`config.mk`:
```
export PLATFORM = asap7
export DESIGN_NAME = l2t_sii_iq_rcv
export DESIGN_NICKNAME = d
export VERILOG_FILES = /design/src/rtl/sii_l2t_pkg.sv /design/src/rtl/l2t_sii_iq_fifo.sv /design/src/rtl/l2t_sii_iq_rcv.sv
export SDC_FILE = /design/constraint.sdc
export NUM_CORES = 2
export LEC_CHECK = 0
export ABC_AREA = 1
export BUFFER_PORTS_ARGS = -buffer_cell BUFx4_ASAP7_75t_R
export CAP_MARGIN = 40
export CORE_MARGIN = 1.5
export CORE_UTILIZATION = 55
export CORNER = TC
export CTS_CLUSTER_DIAMETER = 25
export DETAILED_ROUTE_END_ITERATION = 6
export GPL_ROUTABILITY_DRIVEN = 0
export HOLD_SLACK_MARGIN = 15.0
export PLACE_DENSITY = 0.74
export SETUP_SLACK_MARGIN = 20.0
export SYNTH_ARGS = -nofsm -noshare
export SYNTH_HDL_FRONTEND = slang
export SYNTH_HIERARCHICAL = 1
export SYNTH_MINIMUM_KEEP_SIZE = 0
export SYNTH_SLANG_ARGS = --single-unit
```
`constraint.sdc`:
```
# times in ps, capacitances in fF
create_clock -name iol2clk -period 450 [get_ports iol2clk]
set_clock_uncertainty 15 [all_clocks]
set_input_delay 90 -clock iol2clk [delete_from_list [all_inputs] [get_ports iol2clk]]
set_output_delay 90 -clock iol2clk [all_outputs]
set_load 1 [all_outputs]
```
`src/rtl/sii_l2t_pkg.sv`:
```
// Shared definitions for the SII-to-L2T input-queue receiver: capture FSM
// states, header field positions and default queue geometry.
package sii_l2t_pkg;

    localparam int IQ_DEPTH_DEFAULT   = 4;
    localparam int DATA_WORDS_DEFAULT = 16;
    localparam int WORD_W             = 32;
    localparam int HDR_W              = 64;
    localparam int HDR_WR_BIT         = 63;

    typedef enum logic [1:0] {
        ST_IDLE,
        ST_HDR_HI,
        ST_HDR_LO,
        ST_DATA
    } cap_state_e;

endpackage

```
`src/rtl/l2t_sii_iq_fifo.sv`:
```
// Input-queue storage: circular buffer with head/tail pointers and an
// occupancy count that tells full from empty when the pointers coincide.
module l2t_sii_iq_fifo #(
    parameter int DEPTH = 4,
    parameter int WIDTH = 64
) (
    input  logic                       clk,
    input  logic                       rst_n,
    input  logic                       wr_en,
    input  logic [WIDTH-1:0]           wr_data,
    input  logic                       rd_en,
    output logic [WIDTH-1:0]           rd_data,
    output logic [$clog2(DEPTH):0]     cnt,
    output logic                       full
);

    localparam int PW = $clog2(DEPTH);
    localparam int CW = PW + 1;

    logic [WIDTH-1:0] mem [DEPTH];
    logic [PW-1:0]    wr_ptr;
    logic [PW-1:0]    rd_ptr;
    logic             do_rd;
    logic             do_wr;

    assign full    = (cnt == CW'(DEPTH));
    assign do_rd   = rd_en && (cnt != '0);
    assign do_wr   = wr_en && (!full || do_rd);
    assign rd_data = mem[rd_ptr];

    // Entry storage is deliberately left without reset; the head is masked upstream when empty.
    always_ff @(posedge clk) begin
        if (do_wr) begin
            mem[wr_ptr] <= wr_data;
        end
    end

    // Pointers wrap naturally at the power-of-two depth; count tracks occupancy.
    always_ff @(posedge clk or negedge rst_n) begin
        if (!rst_n) begin
            wr_ptr <= '0;
            rd_ptr <= '0;
            cnt    <= '0;
        end else begin
            if (do_wr) begin
                wr_ptr <= wr_ptr + 1'b1;
            end
            if (do_rd) begin
                rd_ptr <= rd_ptr + 1'b1;
            end
            case ({do_wr, do_rd})
                2'b10:   cnt <= cnt + 1'b1;
                2'b01:   cnt <= cnt - 1'b1;
                default: cnt <= cnt;
            endcase
        end
    end

endmodule

```
`src/rtl/l2t_sii_iq_rcv.sv`:
```
// SII-to-L2T request receiver: captures header/data beats from the SII bus,
// queues complete requests and returns one credit per entry popped by L2T.
module l2t_sii_iq_rcv
    import sii_l2t_pkg::*;
#(
    parameter int IQ_DEPTH   = IQ_DEPTH_DEFAULT,
    parameter int DATA_WORDS = DATA_WORDS_DEFAULT
) (
    input  logic                         iol2clk,
    input  logic                         rst_l,
    input  logic                         sii_l2t_req_vld,
    input  logic [31:0]                  sii_l2t_req,
    output logic                         l2t_sii_iq_dequeue,
    output logic                         iq_vld,
    output logic [63:0]                  iq_hdr,
    output logic [32*DATA_WORDS-1:0]     iq_data,
    input  logic                         iq_rd,
    output logic [$clog2(IQ_DEPTH):0]    iq_cnt,
    output logic                         iq_err
);

    localparam int DW  = WORD_W * DATA_WORDS;
    localparam int EW  = HDR_W + DW;
    localparam int WCW = (DATA_WORDS > 1) ? $clog2(DATA_WORDS) : 1;
    localparam logic [WCW-1:0] LAST_WORD = WCW'(DATA_WORDS - 1);

    cap_state_e       state;
    cap_state_e       next_state;
    logic [HDR_W-1:0] cap_hdr;
    logic [DW-1:0]    cap_data;
    logic [WCW-1:0]   word_cnt;
    logic             commit_q;
    logic             restart;
    logic             proto_err;
    logic             cap_hi;
    logic             cap_lo;
    logic             cap_word;
    logic             commit_set;
    logic             pop;
    logic             full;
    logic             overflow;
    logic [EW-1:0]    head_entry;

    // Capture FSM state register.
    always_ff @(posedge iol2clk or negedge rst_l) begin
        if (!rst_l) begin
            state <= ST_IDLE;
        end else begin
            state <= next_state;
        end
    end

    // Next-state and beat-capture strobes; a new request start always wins and abandons any partial capture.
    always_comb begin
        next_state = state;
        restart    = 1'b0;
        proto_err  = 1'b0;
        cap_hi     = 1'b0;
        cap_lo     = 1'b0;
        cap_word   = 1'b0;
        commit_set = 1'b0;
        if (sii_l2t_req_vld) begin
            next_state = ST_HDR_HI;
            restart    = 1'b1;
            proto_err  = (state != ST_IDLE);
        end else begin
            case (state)
                ST_IDLE: begin
                    next_state = ST_IDLE;
                end
                ST_HDR_HI: begin
                    cap_hi     = 1'b1;
                    next_state = ST_HDR_LO;
                end
                ST_HDR_LO: begin
                    cap_lo = 1'b1;
                    if (cap_hdr[HDR_WR_BIT]) begin
                        next_state = ST_DATA;
                    end else begin
                        next_state = ST_IDLE;
                        commit_set = 1'b1;
                    end
                end
                ST_DATA: begin
                    cap_word = 1'b1;
                    if (word_cnt == LAST_WORD) begin
                        next_state = ST_IDLE;
                        commit_set = 1'b1;
                    end
                end
                default: begin
                    next_state = ST_IDLE;
                end
            endcase
        end
    end

    // Staging registers for the request being assembled; data is cleared at each start so reads carry zero data.
    always_ff @(posedge iol2clk or negedge rst_l) begin
        if (!rst_l) begin
            cap_hdr  <= '0;
            cap_data <= '0;
            word_cnt <= '0;
            commit_q <= 1'b0;
        end else begin
            commit_q <= commit_set;
            if (restart) begin
                cap_data <= '0;
                word_cnt <= '0;
            end
            if (cap_hi) begin
                cap_hdr[63:32] <= sii_l2t_req;
            end
            if (cap_lo) begin
                cap_hdr[31:0] <= sii_l2t_req;
            end
            if (cap_word) begin
                cap_data[word_cnt*WORD_W +: WORD_W] <= sii_l2t_req;
                word_cnt <= word_cnt + 1'b1;
            end
        end
    end

    assign pop      = iq_rd && iq_vld;
    assign overflow = commit_q && full && !pop;

    l2t_sii_iq_fifo #(
        .DEPTH (IQ_DEPTH),
        .WIDTH (EW)
    ) u_fifo (
        .clk     (iol2clk),
        .rst_n   (rst_l),
        .wr_en   (commit_q),
        .wr_data ({cap_hdr, cap_data}),
        .rd_en   (pop),
        .rd_data (head_entry),
        .cnt     (iq_cnt),
        .full    (full)
    );

    assign iq_vld  = (iq_cnt != '0);
    assign iq_hdr  = iq_vld ? head_entry[EW-1:DW] : '0;
    assign iq_data = iq_vld ? head_entry[DW-1:0]  : '0;

    // Credit return one cycle after each pop, plus the sticky error flag.
    always_ff @(posedge iol2clk or negedge rst_l) begin
        if (!rst_l) begin
            l2t_sii_iq_dequeue <= 1'b0;
            iq_err             <= 1'b0;
        end else begin
            l2t_sii_iq_dequeue <= pop;
            iq_err             <= iq_err || proto_err || overflow || (iq_rd && !iq_vld);
        end
    end

endmodule

```
# Yosys cells after proc, flatten, opt, wreduce, memory -nomap -nowiden
# Memories as Yosys holds them, arrays and structs flattened.
# Index checks and enable logic that the tools add are counted.
classes:
  n_addsub: 6
  n_eq_ne: 8
  n_shift: 2
  muxes: 26
  n_reduce_logical: 18
op_table:
  columns: ["op", "n"]
  rows:
  - ["$mux 512", 3]
  - ["$bwmux 512", 1]
  - ["$shift 32x34->512 const A", 1]
  - ["$shiftx 32x34->512", 1]
  - ["$mux 64", 1]
  - ["$neg 9->34", 1]
  - ["$mux 1", 13]
  - ["$mux 4", 2]
  - ["$pmux 2 s4", 1]
  - ["$eq 2x2->1 const B", 3]
  - ["$logic_and 1x1->1", 6]
  - ["$mux 2", 3]
  - ["$pmux 3 s2", 1]
  - ["$reduce_bool 2->1", 3]
  - ["$add 2x1->2 const B", 2]
  - ["$add 4x1->4 const B", 1]
  - ["$eq 2x1->1 const B", 2]
  - ["$eq 4x4->1 const B", 1]
  - ["$logic_or 1x1->1", 4]
  - ["$add 3x1->3 const B", 1]
  - ["$eq 3x3->1 const B", 1]
  - ["$logic_not 1->1", 3]
  - ["$ne 3x3->1 const B", 1]
  - ["$reduce_bool 3->1", 1]
  - ["other kinds (3)", 3]
totals:
  regBits: 592
  mem_bits_rw: 2304
  in_bits: 36
  output_inout_bits: 582
  word_cells: 72
  n_memories: 1
mem_list:
  columns: ["name", "words", "word_bits", "read_ports", "rd_ports_with_merged_regs", "wr", "line", "source"]
  rows:
  - ["u_fifo.mem", 4, 576, 1, 0, 1, "l2t_sii_iq_fifo.sv:20", "logic [WIDTH-1:0] mem [DEPTH];"]

# Depth between registers and ports, before layout
depth:
  ltp_word: 7
  depth_mapped: 14
  depth_no_buf: 9

# Modules after synthesis
# Netlist, hierarchy kept.
by_module_without_submodules:
  columns: ["module", "n_inst", "cells_per_inst", "area_per_inst_um2", "seq_area_each_um2"]
  rows:
  - ["l2t_sii_iq_fifo", 1, 10731, 1435.970, 674.500]
  - ["l2t_sii_iq_rcv", 1, 4110, 524.661, 221.762]

# Least setup slack after synthesis
# Ideal clock, no wire load.
synth_timing:
  path_kind: "reg-to-reg"
  startpoint: "register u_fifo.cnt[2]"
  endpoint: "memory u_fifo/mem[3][480] in the netlist's numbering"
  setup_time_ps: 18.2
  t_arrival_ps: 378.0
  t_required_ps: 416.8
  slack_ps: 38.8
  stages_incl_launch_ff: 15
  path_buffers: 5
  synth_period_minus_slack_ps: 411.2
  cell_sequence: "DFFASRHQNx1 INVx1 NOR2x1 NAND2x1 BUFx2 AND2x2 INVx1 AOI21x1 BUFx4f NAND2x1 BUFx6f BUFx3 BUFx3 NAND2x1 OA21x2"
synth_via:
  elab_chain_len: 7
  word_cells_on_any_way: 9
  classes_between: "eq/ne (1); mux (2); reduce/logical (6)"
synth_rtl:
  columns: ["item", "line", "source"]
  rows:
  - ["start: declaration", "l2t_sii_iq_fifo.sv:13", "output logic [$clog2(DEPTH):0] cnt,"]
  - ["start signal: assignment", "l2t_sii_iq_fifo.sv:52", "2'b10: cnt <= cnt + 1'b1;"]
  - ["start signal: assignment", "l2t_sii_iq_fifo.sv:53", "2'b01: cnt <= cnt - 1'b1;"]
  - ["start signal: assignment", "l2t_sii_iq_fifo.sv:54", "default: cnt <= cnt;"]
  - ["$reduce_bool 3->1", "l2t_sii_iq_rcv.sv:141", "assign iq_vld = (iq_cnt != '0);"]
  - ["$logic_and 1x1->1", "l2t_sii_iq_rcv.sv:124", "assign pop = iq_rd && iq_vld;"]
  - ["named net pop", "l2t_sii_iq_rcv.sv:39", "logic pop;"]
  - ["$logic_and 1x1->1", "l2t_sii_iq_fifo.sv:27", "assign do_rd = rd_en && (cnt != '0);"]
  - ["$logic_or 1x1->1", "l2t_sii_iq_fifo.sv:28", "assign do_wr = wr_en && (!full || do_rd);"]
  - ["$logic_and 1x1->1", "l2t_sii_iq_fifo.sv:28", null]
  - ["$mux 1", "l2t_sii_iq_fifo.sv:33", "if (do_wr) begin"]
  - ["$mux 1 (not written as such)", "l2t_sii_iq_fifo.sv:34", "mem[wr_ptr] <= wr_data;"]
  - ["end: declaration", "l2t_sii_iq_fifo.sv:20", null]
# The timed path passes the listed nets, and every way through them passes these cells.

# Worst setup path after layout
layout_timing:
  startpoint: "register u_fifo.rd_ptr[1]"
  endpoint: "output iq_hdr[11]"
layout_via:
  elab_chain_len: 2
layout_rtl:
  columns: ["item", "line", "source"]
  rows:
  - ["start: declaration", "l2t_sii_iq_fifo.sv:22", "logic [PW-1:0] rd_ptr;"]
  - ["start signal: assignment", "l2t_sii_iq_fifo.sv:49", "rd_ptr <= rd_ptr + 1'b1;"]
  - ["$mem_v2 4x576", null, null]
  - ["named net head_entry[523]", "l2t_sii_iq_rcv.sv:42", "logic [EW-1:0] head_entry;"]
  - ["$mux 64", "l2t_sii_iq_rcv.sv:142", "assign iq_hdr = iq_vld ? head_entry[EW-1:DW] : '0;"]
  - ["end: declaration", "l2t_sii_iq_rcv.sv:15", "output logic [63:0] iq_hdr,"]
# The timed path passes the listed nets, and every way through them passes these cells.

==> impl_metrics.py <==
metrics = {
    "status": {
        "status": "finished with violations",
        "violations": "slew limit, setup timing",
    },
    "flow_run": {
        "maxCapViolations": 0,
    },
    "yosys": {
        "synth_top_area_share_pct": 34.3,
        "ys.flop_type": "DFFHQNx1",
        "netlist_area_um2": 1960,
        "ys_seq_area_share_pct": 45.7,
        "yosysMostFrequentCell": "NAND2x1",
        "yosys.area.top_type": "DFFHQNx1",
        "synthArstFlopShare_pct": 20.4,
        "ys_types": 30,
        "yosys-top-cells-count": "3379 x NAND2x1, 2437 x AO21x1, 2304 x DFFHQNx1, 2304 x OA21x2, 957 x BUFx2",
        "syn_area_per_cell_um2": 0.132,
        "ys_warn_count": 33,
        "synth_seq_cells": 2896,
        "postSynthCellCount": 14841,
        "synth.area.top_cells": "DFFHQNx1 34%, NAND2x1 15%, OA21x2 12%",
    },
    "cells_and_area": {
        "final_nets": 15785,
        "stdcell_count": 16540,
        "final_util_pct": 61.3,
        "final_area_um2": 2170,
        "nFillCells": 18258,
        "area_growth_pct": 10.8,
        "drive_gt1_share_pct": 28.9,
        "regArea_um2": 896,
        "diodes": 0,
        "multi_input_area_um2": 941,
    },
    "worst_setup_path": {
        "slowest_stage": "DFFASRHQNx1",
        "r2r-end": "u_fifo/mem[3][75]$_DFFE_PP_",
        "r2r_cells": 12,
        "path_cells": "BUFx3 -> BUFx12f -> BUFx24 -> AO21x1 -> AO21x1 -> NAND2x1 -> AND2x2 -> BUFx4",
        "arrival_ps": 466,
        "critical_path_class": "flop to output port",
        "startpoint_type": "flop",
        "crit_top_cell": "AO21x1",
        "worst-path-max-fanout": 62,
        "cpPeakStageDelay_ps": 63,
        "cp.buffers_inverters": 4,
        "crit_path_end_kind": "output port",
        "rrSetupSlack_ps": -17,
        "crit_family": "buffers and inverters",
        "critPathRequiredTime_ps": 345,
        "r2r-start": "u_fifo/cnt[1]$_DFFE_PN0P_",
    },
    "timing": {
        "rsz0062_at_grt": "yes",
        "hold_viol_final": 0,
        "max_freq_mhz": 1750,
        "holdWs_ps": 28.3,
        "setup_slack_ps": -121,
        "worst_pin_slew_ps": 350,
        "period_share_pct": 127,
        "max_slew_margin_pct": -9.39,
        "fin_crit_ps": 571,
        "finalSetupTns_ps": -53982,
        "setup_viol": 605,
        "maxSlewViolCount": 38,
    },
    "place": {
        "place_ws_ps": 3.90,
        "place_area_um2": 2050,
        "port_buffers": 617,
        "placed_cells": 16040,
        "dp_hpwl_mm": 33.6,
    },
    "floorplan": {
        "coreArea_um2": 3540,
        "rows": 220,
        "die_x_um": 62.7,
        "fp.dieH_um": 62.7,
        "start_util_pct": 55.3,
        "die_area_um2": 3930,
        "io_pins": 618,
    },
    "route": {
        "routed_wl_mm": 51.4,
        "viasPerCell": 8.13,
        "vias": 134525,
        "drtIter0Drc": 3290,
        "wl_per_cell_um": 3.11,
        "drc_errors": 0,
        "drt_first_pass_iters": 7,
        "antenna_left": 0,
    },
    "clocking": {
        "cts.sinks": 2896,
        "numCtsBuffers": 159,
        "cts_tree": "done",
        "clk_latency_ps": 129,
        "max-clock-path-buffers": 4,
        "clkTransAtPathRegs_ps": 17,
        "h-tree-depth": 4,
        "root_buffer": "BUFx16f",
    },
    "pwr": {
        "vdd_ir_drop_max_mv": 14.3,
        "p_leak_nw": 1900,
        "p_per_area_nw_per_um2": 19300,
        "power.total_mw": 41.9,
    },
    "global_route": {
        "grtUsageTotal_pct": 14.7,
        "first_global_vias": 115025,
        "globalRoutem3Util_pct": 29.7,
        "busiest_layer": "M2",
        "gr-total-overflow": 0,
        "global_route.usage.m4_pct": 4.18,
        "use_m2_pct": 35.9,
        "grt_pass1_wl_mm": 72.6,
        "grt_max_degree": 104,
    },
    "min_path": {
        "min_path_type": "input pin to async pin",
    },
}
[cell usage in the layout, fill, tap and decap left out, types with 2 or more instances in the layout]
cell type,n
AOI21x1,103
XOR2x2,8
OAI21x1,485
BUFx6f,279
NOR3x1,65
NAND2x1,3375
DFFHQNx1,2304
NOR2x1,529
AO21x1,2437
CKINVDCx12,5
NOR2x2,5
NAND2x2,12
TIEHIx1,592
OR3x1,41
BUFx12f,91
BUFx24,164
AND3x1,36
DFFASRHQNx1,592
INVx8,5
BUFx4f,36
BUFx16f,29
INVx5,7
INVx1,657
BUFx2,108
BUFx12,2
INVx2,7
INVx3,25
INVx4,4
OA21x2,2304
BUFx4,587
BUFx8,13
INVx6,5
BUFx3,268
BUFx10,43
NAND3x1,66
AND2x2,581
[cell type report]
type / count / area share (%)
clock inverters: 52 / 0.340
multi-input cells: 10051 / 43.3
repair buffers: 1382 / 7.89
inverters: 666 / 1.36
well taps: 662 / 0.889
tie cells: 592 / 1.19
flip-flops and latches: 2896 / 41.3
clock buffers: 238 / 3.74
repair inverters: 1 / 0.00336
[metal layers]
metal  vias up  wire, um
M5          10      1170
M4         817      6040
M3        8793     24800
M2       75377     19300
M1       49526         -
M6           2        11
M7           -         3
[power by group]
part	total [mW]	leakage, nW	switching [mW]	internal, mW
registers	14.8	602	2.12	12.7
logic	20.2	1160	8.14	12.0
clock network	6.91	137	2.83	4.08
total	41.9	1900	13.1	28.8
[timing repair]
item | in CTS | in global routing
setup buffers | 21 | 36
hold buffers | 84 | 0
endpoints found under the hold margin | 594 | 0
gates resized for setup | 233 | 152
gates cloned | 28 | 40
pin swaps | 40 | 85
endpoints found under the setup margin | 598 | 1278
[how the worst max path moves through the flow]
| stage | start | endpoint | depth (start not counted) |
|---|---|---|---|
| after global routing | u_fifo/rd_ptr[1]$_DFFE_PN0P_ | iq_data[155] | 10 |
| after global placement | u_fifo/rd_ptr[1]$_DFFE_PN0P_ | iq_data[434] | 8 |
| after CTS | u_fifo/rd_ptr[1]$_DFFE_PN0P_ | iq_data[185] | 10 |
| after detailed placement | u_fifo/rd_ptr[1]$_DFFE_PN0P_ | iq_data[432] | 8 |
| final | u_fifo/rd_ptr[1]$_DFFE_PN0P_ | iq_hdr[11] | 8 |
| after floorplan | u_fifo/cnt[2]$_DFFE_PN0P_ | u_fifo/mem[3][480]$_DFFE_PP_ | 14 |
[sequential cells by signal, summed over array words and instances, names as in the netlist]
name and flops:
cap_data 512, u_fifo/wr_ptr 2, iq_err 1, u_fifo/cnt 3, commit_q 1, cap_hdr 64, state 2, u_fifo/mem 2304
l2t_sii_iq_dequeue 1, word_cnt 4, u_fifo/rd_ptr 2
[logic make-up (layout without fill, tap and decap cells)]
| kind of cell | count (synthesis) | in the layout | synth area share (%) |
|---|---|---|---|
| buffers and inverters | 1892 | 2339 | 6.29 |
| and+or+nand+nor | 4712 | 4712 | 21.6 |
| DFF | 2896 | 2896 | 45.7 |
| xor gates and xnor gates | 8 | 8 | 0.0654 |
| AOI/OAI and AO/OA | 5331 | 5331 | 26.4 |
| other | 2 | 592 | 0.00446 |
[worst register-to-register path: stages, from the launching register on]
cell	delay, ps
DFFASRHQNx1	66
INVx2	17
INVx1	11
NAND2x1	17
AND2x2	31
INVx1	16
AOI21x1	15
BUFx6f	25
NAND2x2	33
BUFx3	38
BUFx10	34
NAND2x1	103
OA21x2	27
Power figures use the tool's default switching activity.
